$ cat config.mk
export PLATFORM = ihp-sg13g2
export DESIGN_NAME = led_stream_decoder
export DESIGN_NICKNAME = d
export VERILOG_FILES = /design/src/rtl/led_stream_pkg.sv /design/src/rtl/led_din_sync.sv /design/src/rtl/led_stream_decoder.sv
export SDC_FILE = /design/constraint.sdc
export NUM_CORES = 1
export LEC_CHECK = 0
export BUFFER_PORTS_ARGS = -buffer_cell sg13g2_buf_2
export CORE_ASPECT_RATIO = 0.7
export CORE_UTILIZATION = 50
export CTS_CLUSTER_DIAMETER = 120
export DETAILED_ROUTE_END_ITERATION = 8
export PLACE_DENSITY_LB_ADDON = 0.25
export SYNTH_ARGS = -nofsm -noshare
export SYNTH_HDL_FRONTEND = slang
export SYNTH_SLANG_ARGS = --single-unit
$ cat constraint.sdc
create_clock -name clk -period 1.2 [get_ports clk]
set_input_delay 0.06 -clock clk [delete_from_list [all_inputs] [get_ports clk]]
set_output_delay 0.06 -clock clk [all_outputs]
set_load 0.02 [all_outputs]
$ cat src/rtl/led_stream_pkg.sv
// Shared types and default timing for the one-wire LED stream decoder.
// Latency: n/a (types and constants only).
// Backpressure: n/a.
package led_stream_pkg;

    typedef enum logic [1:0] {
        SYNC,
        IDLE,
        HIGH,
        LOW
    } dec_state_t;

    typedef logic [23:0] pixel_t;

    localparam int PIXEL_BITS          = 24;
    localparam int DEF_THRESH_CYCLES   = 60;
    localparam int DEF_MAX_HIGH_CYCLES = 200;
    localparam int DEF_LATCH_CYCLES    = 5000;
    localparam int DEF_NUM_PIXELS      = 32;

endpackage

$ cat src/rtl/led_din_sync.sv
// Two-flop synchronizer bringing the asynchronous LED data line into clk.
// Latency: 2 clk cycles from din to din_s.
// Backpressure: none; free-running sampler.
module led_din_sync (
    input  logic clk,
    input  logic reset,
    input  logic din,
    output logic din_s
);

    logic din_meta;

    // Two back-to-back flops; din_meta may go metastable, din_s is the clean copy.
    always_ff @(posedge clk) begin
        if (reset) begin
            din_meta <= 1'b0;
            din_s    <= 1'b0;
        end else begin
            din_meta <= din;
            din_s    <= din_meta;
        end
    end

endmodule

$ cat src/rtl/led_stream_decoder.sv
// Decodes a one-wire NRZ GRB LED stream into 24-bit pixels with frame/latch detection.
// Latency: pixel_valid one cycle after the falling edge of bit 24 (3 cycles after din due to sync).
// Backpressure: none; the stream cannot be stalled. Optional frame buffer: LED_DEC_FRAMEBUF_EN.
module led_stream_decoder
    import led_stream_pkg::*;
#(
    parameter int THRESH_CYCLES   = DEF_THRESH_CYCLES,
    parameter int MAX_HIGH_CYCLES = DEF_MAX_HIGH_CYCLES,
    parameter int LATCH_CYCLES    = DEF_LATCH_CYCLES,
    parameter int NUM_PIXELS      = DEF_NUM_PIXELS
) (
    input  logic        clk,
    input  logic        reset,
    input  logic        din,
    output logic [23:0] pixel_data,
    output logic [4:0]  pixel_index,
    output logic        pixel_valid,
    output logic        frame_done,
    output logic        err,
    input  logic [4:0]  rd_addr,
    output logic [23:0] rd_data
);

    localparam int HW = $clog2(MAX_HIGH_CYCLES + 1);
    localparam int LW = $clog2(LATCH_CYCLES + 1);
    localparam logic [HW-1:0] HIGH_MAX = HW'(MAX_HIGH_CYCLES);
    localparam logic [HW-1:0] HIGH_TH  = HW'(THRESH_CYCLES);
    localparam logic [LW-1:0] LOW_MAX  = LW'(LATCH_CYCLES);
    localparam logic [5:0]    IDX_FULL = 6'(NUM_PIXELS);

    logic          din_s;
    dec_state_t    state, state_d;
    logic [HW-1:0] high_cnt, high_d, high_inc;
    logic [LW-1:0] low_cnt, low_d, low_inc;
    logic [4:0]    bit_cnt, bit_d;
    logic [22:0]   shift, shift_d;
    pixel_t        word_d;
    logic          bit_val;
    logic          word_done, latch_hit, fault_hit, sync_hit, pix_accept;
    logic [5:0]    next_idx;

    led_din_sync u_sync (
        .clk   (clk),
        .reset (reset),
        .din   (din),
        .din_s (din_s)
    );

    // Saturating increments; the counters never wrap.
    assign high_inc   = (high_cnt == HIGH_MAX) ? high_cnt : high_cnt + 1'b1;
    assign low_inc    = (low_cnt == LOW_MAX) ? low_cnt : low_cnt + 1'b1;
    assign pix_accept = word_done && (next_idx != IDX_FULL);

    // Next-state and counter logic; a latch threshold wins over a same-cycle edge.
    always_comb begin
        state_d   = state;
        high_d    = high_cnt;
        low_d     = low_cnt;
        bit_d     = bit_cnt;
        bit_val   = 1'b0;
        word_d    = {shift, 1'b0};
        shift_d   = shift;
        word_done = 1'b0;
        latch_hit = 1'b0;
        fault_hit = 1'b0;
        sync_hit  = 1'b0;
        case (state)
            SYNC: begin
                if (din_s) begin
                    low_d = '0;
                end else if (low_inc == LOW_MAX) begin
                    low_d    = '0;
                    state_d  = IDLE;
                    sync_hit = 1'b1;
                end else begin
                    low_d = low_inc;
                end
            end
            IDLE: begin
                if (din_s) begin
                    state_d = HIGH;
                    high_d  = HW'(1);
                end
            end
            HIGH: begin
                if (!din_s) begin
                    bit_val = (high_cnt >= HIGH_TH);
                    word_d  = {shift, bit_val};
                    shift_d = word_d[22:0];
                    high_d  = '0;
                    low_d   = LW'(1);
                    state_d = LOW;
                    if (bit_cnt == 5'd23) begin
                        word_done = 1'b1;
                        bit_d     = '0;
                    end else begin
                        bit_d = bit_cnt + 5'd1;
                    end
                end else if (high_inc == HIGH_MAX) begin
                    fault_hit = 1'b1;
                    state_d   = SYNC;
                    high_d    = '0;
                    low_d     = '0;
                    bit_d     = '0;
                end else begin
                    high_d = high_inc;
                end
            end
            LOW: begin
                if (low_inc == LOW_MAX) begin
                    latch_hit = 1'b1;
                    state_d   = IDLE;
                    low_d     = '0;
                    bit_d     = '0;
                end else if (din_s) begin
                    state_d = HIGH;
                    high_d  = HW'(1);
                    low_d   = '0;
                end else begin
                    low_d = low_inc;
                end
            end
            default: state_d = SYNC;
        endcase
    end

    // State, counters, pixel outputs and the sticky error flag.
    always_ff @(posedge clk) begin
        if (reset) begin
            state       <= SYNC;
            high_cnt    <= '0;
            low_cnt     <= '0;
            bit_cnt     <= '0;
            shift       <= '0;
            next_idx    <= '0;
            pixel_data  <= '0;
            pixel_index <= '0;
            pixel_valid <= 1'b0;
            frame_done  <= 1'b0;
            err         <= 1'b0;
        end else begin
            state       <= state_d;
            high_cnt    <= high_d;
            low_cnt     <= low_d;
            bit_cnt     <= bit_d;
            shift       <= shift_d;
            pixel_valid <= pix_accept;
            frame_done  <= latch_hit;
            if (pix_accept) begin
                pixel_data  <= word_d;
                pixel_index <= next_idx[4:0];
                next_idx    <= next_idx + 6'd1;
            end
            if (word_done && !pix_accept) begin
                err <= 1'b1;
            end
            if (latch_hit) begin
                next_idx    <= '0;
                pixel_index <= '0;
                if (bit_cnt != 5'd0) begin
                    err <= 1'b1;
                end
            end
            if (fault_hit) begin
                err      <= 1'b1;
                next_idx <= '0;
            end
            if (sync_hit) begin
                next_idx <= '0;
            end
        end
    end

`ifdef LED_DEC_FRAMEBUF_EN
    pixel_t frame_mem [NUM_PIXELS];

    // Store every accepted pixel; contents survive reset.
    always_ff @(posedge clk) begin
        if (!reset && pix_accept) begin
            frame_mem[next_idx[4:0]] <= word_d;
        end
    end

    // Registered read port, one cycle from rd_addr to rd_data.
    always_ff @(posedge clk) begin
        if (reset) begin
            rd_data <= '0;
        end else if (int'(rd_addr) < NUM_PIXELS) begin
            rd_data <= frame_mem[rd_addr];
        end else begin
            rd_data <= '0;
        end
    end
`else
    logic unused_rd_addr;
    assign unused_rd_addr = ^rd_addr;
    assign rd_data        = '0;
`endif

endmodule

# Yosys cells after proc, flatten, opt, wreduce, memory -nomap -nowiden
# Cells that the tools add are included.
dict set report totals {
  register_bits 91
  out_inout_bits 56
  word_cells 90
}
dict set report op_classes {
  n_addsub 4
  magnitude_cmp 1
  eq_ne 14
  muxes 42
  bitwise_logic 1
  reduce_logical 15
}
# cell count
set op_table {}
lappend op_table {{13-bit two-way mux} 7}
lappend op_table {{8-bit two-way mux} 5}
lappend op_table {{13-bit one-hot mux with 3 select lines} 1}
lappend op_table {{13-bit == test, second input constant} 2}
lappend op_table {{8-bit one-hot mux with 3 select lines} 1}
lappend op_table {{5-bit two-way mux} 4}
lappend op_table {{8-bit == test, second input constant} 2}
lappend op_table {{1-bit two-way mux} 16}
lappend op_table {{13-bit by 1-bit adder with 13-bit output, second input constant} 1}
lappend op_table {{2-bit two-way mux} 6}
lappend op_table {{5-bit one-hot mux with 2 select lines} 1}
lappend op_table {{8-bit by 1-bit adder with 8-bit output, second input constant} 1}
lappend op_table {{8-bit by 6-bit greater-or-equal comparator with 1-bit output, second input constant} 1}
lappend op_table {{2-bit != test, second input constant} 4}
lappend op_table {{2-bit one-hot mux with 4 select lines} 1}
lappend op_table {{6-bit by 1-bit adder with 6-bit output, second input constant} 1}
lappend op_table {{6-bit != test, second input constant} 1}
lappend op_table {{2-bit AND reduction} 3}
lappend op_table {{3-bit AND reduction} 2}
lappend op_table {{3-bit nonzero test} 2}
lappend op_table {{5-bit by 1-bit adder with 5-bit output, second input constant} 1}
lappend op_table {{5-bit == test, second input constant} 1}
lappend op_table {{5-bit nonzero test} 1}
lappend op_table {{2-bit == test, second input constant} 2}
lappend op_table {{9 further kinds} 10}

# Logic depth before layout (Yosys ltp)
# Gate-level depths: netlist of run 1.
dict set report logic_depth {
  ltp_word 11
  depth_mapped 10
}

# Hierarchy
# A second synthesis of run 1 with hierarchy kept.
dict set report hier_totals {
  cells_unflattened 552
  hier_area_um2 8592.7
}
# mod instances cells_per_inst area_per_inst_um2
set by_module_without_submodules {}
lappend by_module_without_submodules {led_stream_decoder 1 547 8469.3}
lappend by_module_without_submodules {led_din_sync 1 5 123.4}

# Worst setup path before layout of run 1
# OpenSTA, ideal clock, no wires.
dict set report synth_path {
  path_type {register -> register}
  startpoint {reg high_cnt[1]}
  endpoint {reg low_cnt[7]}
  setup_ns 0.130
  arrival_ns 1.150
  t_required_ns 1.070
  setup_slack_ns -0.079
  path_stages_with_launch 11
  period_less_slack_ns 1.279
  cell_sequence {dfrbpq_1 buf_8 and3_1 buf_4 a21oi_2 a221oi_1 buf_4 and2_2 buf_8 nand3_1 o21ai_1}
}
dict set report synth_between {
  elab_chain_cells 5
}
# item line_no
set synth_rtl {}
lappend synth_rtl {{start, declared} led_stream_decoder.sv:33} ;# logic [HW-1:0] high_cnt, high_d, high_inc;
lappend synth_rtl {{start signal, assigned} led_stream_decoder.sv:143} ;# high_cnt <= high_d;
lappend synth_rtl {{8-bit by 1-bit adder with 8-bit output or 8-bit == test (tied branches)} led_stream_decoder.sv:50} ;# assign high_inc = (high_cnt == HIGH_MAX) ? high_cnt : high_cnt + 1'b1;
lappend synth_rtl {{8-bit two-way mux (*)} led_stream_decoder.sv:50}
lappend synth_rtl {{8-bit == test (*)} led_stream_decoder.sv:99} ;# end else if (high_inc == HIGH_MAX) begin
lappend synth_rtl {{3-bit != test (no line) (*)} n/a}
lappend synth_rtl {{2-bit AND reduction (no line) (*)} n/a}
lappend synth_rtl {{end signal, assigned} led_stream_decoder.sv:144} ;# low_cnt <= low_d;
lappend synth_rtl {{end, declared} led_stream_decoder.sv:34} ;# logic [LW-1:0] low_cnt, low_d, low_inc;
# Every way passes the cells marked *; elsewhere a longest branch is shown, timed or not.
# A chain may end at the register's enable or synchronous reset.

# Worst setup path after layout of run 1
dict set report layout_path {
  startpoint {reg high_cnt[4]}
  endpoint {reg high_cnt[3]}
}
dict set report layout_between {
  elab_chain_cells 6
}
# item line_no
set layout_rtl {}
lappend layout_rtl {{8-bit by 1-bit adder with 8-bit output or 8-bit == test (tied branches)} led_stream_decoder.sv:50}
lappend layout_rtl {{8-bit two-way mux (*)} led_stream_decoder.sv:50}
lappend layout_rtl {{8-bit == test} led_stream_decoder.sv:99}
lappend layout_rtl {{8-bit two-way mux (*)} led_stream_decoder.sv:99}
lappend layout_rtl {{8-bit two-way mux (*)} led_stream_decoder.sv:86} ;# if (!din_s) begin
lappend layout_rtl {{8-bit one-hot mux with 3 select lines (*)} led_stream_decoder.sv:67} ;# case (state)
# Marks and branches as above.

==> results of run 1 <==
## state kept, by name, indices dropped and copies added, names as in the netlist, 2 cells and up
register / flops
state: 2
pixel_data: 24
low_cnt: 13
pixel_index: 5
next_idx: 6
high_cnt: 8
bit_cnt: 5
shift: 23
## area by class of cell
class / instances / area (sq um) / share of cell area [%]
flip-flops and latches: 91 / 4474 / 36.90
multi-input cells: 391 / 3954 / 32.61
repair buffers: 200 / 1929 / 15.91
tie cells: 115 / 834.6 / 6.883
clock buffers: 27 / 821.9 / 6.778
inverters: 15 / 85.28 / 0.7033
clock inverters: 5 / 27.22 / 0.2245
## through the flow
step / area [sq um] / power [uW] / util [%] / std cells
final: 12130 / 7386 / 69.20 / 844
after global routing: 12130 / 7573 / 69.20 / 844
after CTS: 11460 / 7412 / 65.41 / 823
after detailed placement: 10420 / 4319 / 59.45 / 775
after global placement: 10420 / 4316 / 59.45 / 775
after floorplan: 9830 / 4316 / - / 683
## metal layers
layer	wire length (um)	share of wire, %	track usage [%]
Metal2	9795	53	22.11
Metal3	7872	43	12.62
Metal4	757	4.1	0.1733
Metal5	0	0	0
## cell families (layout without fill, tap and decap cells)
group	count (synthesis)	count (layout)	share of synthesized area, %
XOR/XNOR	9	9	1.453
multiplexers	1	1	0.2018
flip-flops	91	91	49.59
AO/OA/AOI/OAI	124	124	13.56
buffers and inverters	86	247	9.869
AND/OR/NAND/NOR	257	257	25.17
other	2	115	0.1615
## power breakdown
part,internal (uW),total [uW],switching [uW]
sequential,4120,4120,5.47
combinational,46.5,186,139
clock,2100,3080,975
## path summary, 6_finish.rpt
kind | from | endpoint | depth (start not counted)
max | high_cnt[4] | high_cnt[3] | 9
min | u_sync.din_meta | u_sync.din_s | 1
max reg2reg | high_cnt[4] | high_cnt[3] | 9
min reg2reg | u_sync.din_meta | u_sync.din_s | 1
## placed cells by master (no fill, tap or decap), drive strengths merged, types with 14 or more instances in the layout
master,synthesis,final
a21oi,79,79
and2,15,15
buf,71,225
dfrbpq,91,91
inv,15,20
nand2,116,116
nand3,16,16
nor2,31,31
nor3,14,14
o21ai,25,25
tiehi,1,91
tielo,1,24
## timing repair
action,CTS,global route
hold buffers,2,0
setup buffers,14,27
pin swaps,17,49
endpoints found under the setup margin,59,87
endpoints found under the hold margin,3,0
resized for setup,15,94
==> flow_summary.toml, run 1 <==
[sta]
min_period_ps = 1329
final-hold-violation-count = 0
maxSlewHeadroom_pct = 86.43
rsz0062_at_grt = "yes"
hold_ws_ps = 284.4
fin_skew_ps = 5.849
fmax_mhz = 752.5
drv_fanout = 1
setup_tns_ps = -2523
finalMaxSlewViolations = 0
tightest_slew_ps = 340.3
fin_crit_sh_pct = 110.7
finalSetupViolations = 39
worst_slack_ps = -128.9

[run_status]
violations = "fanout limit, setup timing"
status = "finished with violations"

[floorplanning]
dieArea_sq_um = 28740
initial_core_util_pct = 51.31
die_height_um = 147.2
core_area_sq_um = 17520
rows = 29
tap_cells = 0
io_pins = 64
die_width_um = 195.3

[worst_setup_path]
critPathRequiredTime_ps = 1380
cp_slowest_cell = "and4_2"
crit_buf_inv = 3
crit_family = "simple AND/OR/NAND/NOR gates"
cpMostUsedCell = "buf_2"
criticalPathCategory = "reg2reg"
critPathArrivalTime_ps = 1510
cp-end-kind = "flop"
cp-start-kind = "flop"
ff2ff_setup_slack_ps = -130
slowest_delay_ps = 210
cp_cell_sequence = "and4_2 > buf_1 > nand3_1 > a221oi_1 > buf_2 > buf_2 > nor2_2 > a21oi_1 > nor3_2"
cp_max_fo = 3

[cts]
cts_max_level = 4
numCtsBuffers = 17
cts_buffer_depth = 2
cts.sinks = 91
clk_latency_ps = 300
root_buffer = "buf_8"
path_clk_slew_ps = 30
cts_tree = "built"

[routing]
wl_per_cell_um = 21.83
vias_per_cell = 5.423
antenna_left = 0
wirelength_mm = 18.43
drtIter0Drc = 270
dr.pass1.iters = 4
vias = 4577
route.detailed.drc = 0

[synth]
synth_area_per_cell_sq_um = 15.77
synth_area_leaders = "dfrbpq_1, nand2_1, a21oi_1, buf_1, buf_8"
ys_ff_latch = 91
syn_area_sq_um = 8990
yosysWarnings = 1
yosysTopAreaCell = "dfrbpq_1"
syn-instance-count = 570
synth_common_cells = "nand2_1, dfrbpq_1, a21oi_1"
yosys_most_used_dff = "dfrbpq_1"
ys_seq_area_share_pct = 49.59
netlist.area_leader.share_pct = 49.59
yosysMostFrequentCell = "nand2_1"
synth_cell_types = 39

[final_layout]
fillers = 831
nets = 839
diodes = 0
syn2layout_area_growth_pct = 34.87
drive_above_1_share_pct = 22.51

[job]
cap_violations = 0

[global_route]
antenna_found_initial = 0
grt_max_degree = 17
grt_overflow_total = 0
first_global_vias = 4633
grt_usage_pct = 8.421
grt_pass1_wl_mm = 28.42

[power_and_ir_drop]
total_leakage_power_uw = 0.4182
powerDensity_nw_per_um2 = 609.2
vdd_drop_max_uv = 11000

[place]
hpwl_mm = 13.30
dp_slack_ps = -91.50
numPortBuffers = 34
place_congestion = 0.5400

[min_path]
hold_class = "reg2reg"
Note: power is estimated with default switching activity, not from simulation.
==> run 2: changes to the inputs <==
==> constraint.sdc (replaced) <==
create_clock -name clk -period 1.2 [get_ports clk]
set_input_delay 0.36 -clock clk [delete_from_list [all_inputs] [get_ports clk]]
set_output_delay 0.36 -clock clk [all_outputs]
set_load 0.02 [all_outputs]
==> run 2 against run 1 <==
Effect of this change:
- the run still ends with fanout limit, setup timing unresolved
- maximum frequency is 3.2% lower
- design area is 2.7% lower
- utilization is 1.9 points lower
- global-route usage is 0.25 points lower
- sequential share of layout area is 1.0 points higher
- count of clock-buffer cells in the layout stayed put
- total power is 0.53% lower
==> flow_summary.toml, run 2 (synthesis results as in run 1) <==
[floorplanning]
io_pins = 64
initial_core_util_pct = 51.31
die_height_um = 147.2
rows = 29
tap_cells = 0
core_area_sq_um = 17520
dieArea_sq_um = 28740
die_width_um = 195.3

[cts]
cts_buffer_depth = 2
cts_tree = "built"
cts_max_level = 4
clk_latency_ps = 300
root_buffer = "buf_8"
cts.sinks = 91
cts_hold_buffers = 0
numCtsBuffers = 17
path_clk_slew_ps = 30

[final_layout]
regMostFlops = "pixel_data"
utilization_pct = 67.35
layout_commonest_cell = "buf_1"
syn2layout_area_growth_pct = 31.26
nets = 829
largest_reg_flops = 24
diodes = 0
fillers = 849
drive_above_1_share_pct = 18.94
final_cell_mix = "buf_1, nand2_1, tiehi"
top_regs = "pixel_data: 24 flops, shift: 23 flops, low_cnt: 13 flops"

[worst_setup_path]
critPathRequiredTime_ps = 1370
cp_cell_sequence = "nand2b_1 > or4_1 > a221oi_1 > buf_2 > and2_2 > buf_1 > nand3_1 > a21oi_2"
cp_max_fo = 5
critPathArrivalTime_ps = 1540
slowest_delay_ps = 190
cp-start-kind = "flop"
r2r_start = "high_cnt[1]"
criticalPathCategory = "reg2reg"
regToRegEndpoint = "low_cnt[0]"
ff2ff_setup_slack_ps = -170
cp-end-kind = "flop"
cp_slowest_cell = "or4_1"
ff2ff_path_depth = 8

[min_path]
hold_class = "in2reg"
hold_end = "u_sync.din_meta"
hold_path_depth = 2
min_from = "din"

[routing]
wl_metal4_um = 614
vias_per_cell = 5.435
highest_layer = "Metal5"
metal3_length_mm = 7.666
wirelength_mm = 17.49
drtIter0Drc = 330
route.detailed.drc = 0
wl_per_cell_um = 20.97
metal2_length_mm = 9.175
antenna_left = 0
dr.pass1.iters = 4
vias = 4533

[sta]
tightest_slew_ps = 294.6
finalSetupViolations = 40
fin_crit_sh_pct = 114.3
final-hold-violation-count = 0
fmax_mhz = 728.8
finalMaxSlewViolations = 0
worst_slack_ps = -172.2
fin_skew_ps = 9.958
drv_fanout = 1
min_period_ps = 1372
rsz0062_at_grt = "yes"
maxSlewHeadroom_pct = 88.25

[place]
numPortBuffers = 34
place_congestion = 0.5406
dp_slack_ps = -119.7
hpwl_mm = 13.21

[run_status]
violations = "fanout limit, setup timing"
status = "finished with violations"

[global_route]
grt_usage_pct = 8.170
first_global_vias = 4504
grt_max_degree = 17
grt_overflow_total = 0
antenna_found_initial = 0
grt_pass1_wl_mm = 27.79

[job]
cap_violations = 0

[power_and_ir_drop]
powerDensity_nw_per_um2 = 622.6
vdd_drop_max_uv = 12560
total_leakage_power_uw = 0.4288
-- run 2: changes by cell type in the layout (fill, tap and decap cells not counted), moves of 2 or more --
cell,delta
nor2_2,-2
a21oi_1,+13
nor2_1,+2
nor3_1,+2
nand2_2,-20
buf_2,+6
buf_16,-3
buf_1,-14
a21oi_2,-13
buf_4,+2
dlygate4sd3_1,-2
nand2_1,+20
nor3_2,-2
-- run 2: repair_timing --
item	CTS	global route
setup endpoints to repair	60	89
setup buffers	24	14
endpoints found under the hold margin	0	0
gates resized for setup	25	40
pin swaps	32	34
-- run 2: worst max-delay path, delay by kind of cell (launching register included) --
kind                   cells  cell delay [ps]
buffers and inverters      2              230
AOI/OAI and AO/OA          2              250
and+or+nand+nor            4              600
DFF                        1              180
-- run 2: report_power, final --
group / switching [uW] / total, uW / internal [uW]
Sequential: 5.81 / 4130 / 4120
Clock: 947 / 3050 / 2100
Combinational: 134 / 175 / 40.6
Total: 1090 / 7350 / 6260
-- run 2: how the worst max path moves through the flow --
stage	start	endpoint
2_1_floorplan	high_cnt[1]	low_cnt[7]
3_3_place_gp	high_cnt[2]	low_cnt[10]
3_5_place_dp	high_cnt[1]	low_cnt[8]
4_1_cts	high_cnt[1]	low_cnt[8]
5_1_grt	high_cnt[1]	low_cnt[0]
6_report	high_cnt[1]	low_cnt[0]
-- run 2: metrics by stage --
stage          area, sq um  TNS, ps  hold WS, ps  cells  total power [uW]
3_3_place_gp         10380   -750.0        255.8    770              4314
3_5_place_dp         10380    -2819        261.9    770              4318
6_report             11800    -3033        229.2    834              7347
4_1_cts              11490    -1799        207.6    822              7403
2_1_floorplan         9830   -286.3        246.4    683              4316
5_1_grt              11800    -7285        194.3    834              7570
-- run 2: routing by layer --
layer | up-vias | global-route usage (%)
Metal1 | 2387 | -
Metal2 | 2013 | 20.91
Metal3 | 129 | 12.72
Metal4 | 4 | 0.06303
Metal5 | - | 0
-- run 2: final cells by class --
cell class              instances  area, sq um  share of cell area, %
flip-flops and latches         91         4476                  37.93
clock buffers                  27        821.9                  6.965
tie cells                     115        834.6                  7.073
clock inverters                 5        27.22                 0.2306
inverters                      15        83.46                 0.7073
repair buffers                190         1765                  14.96
multi-input cells             391         3792                  32.13
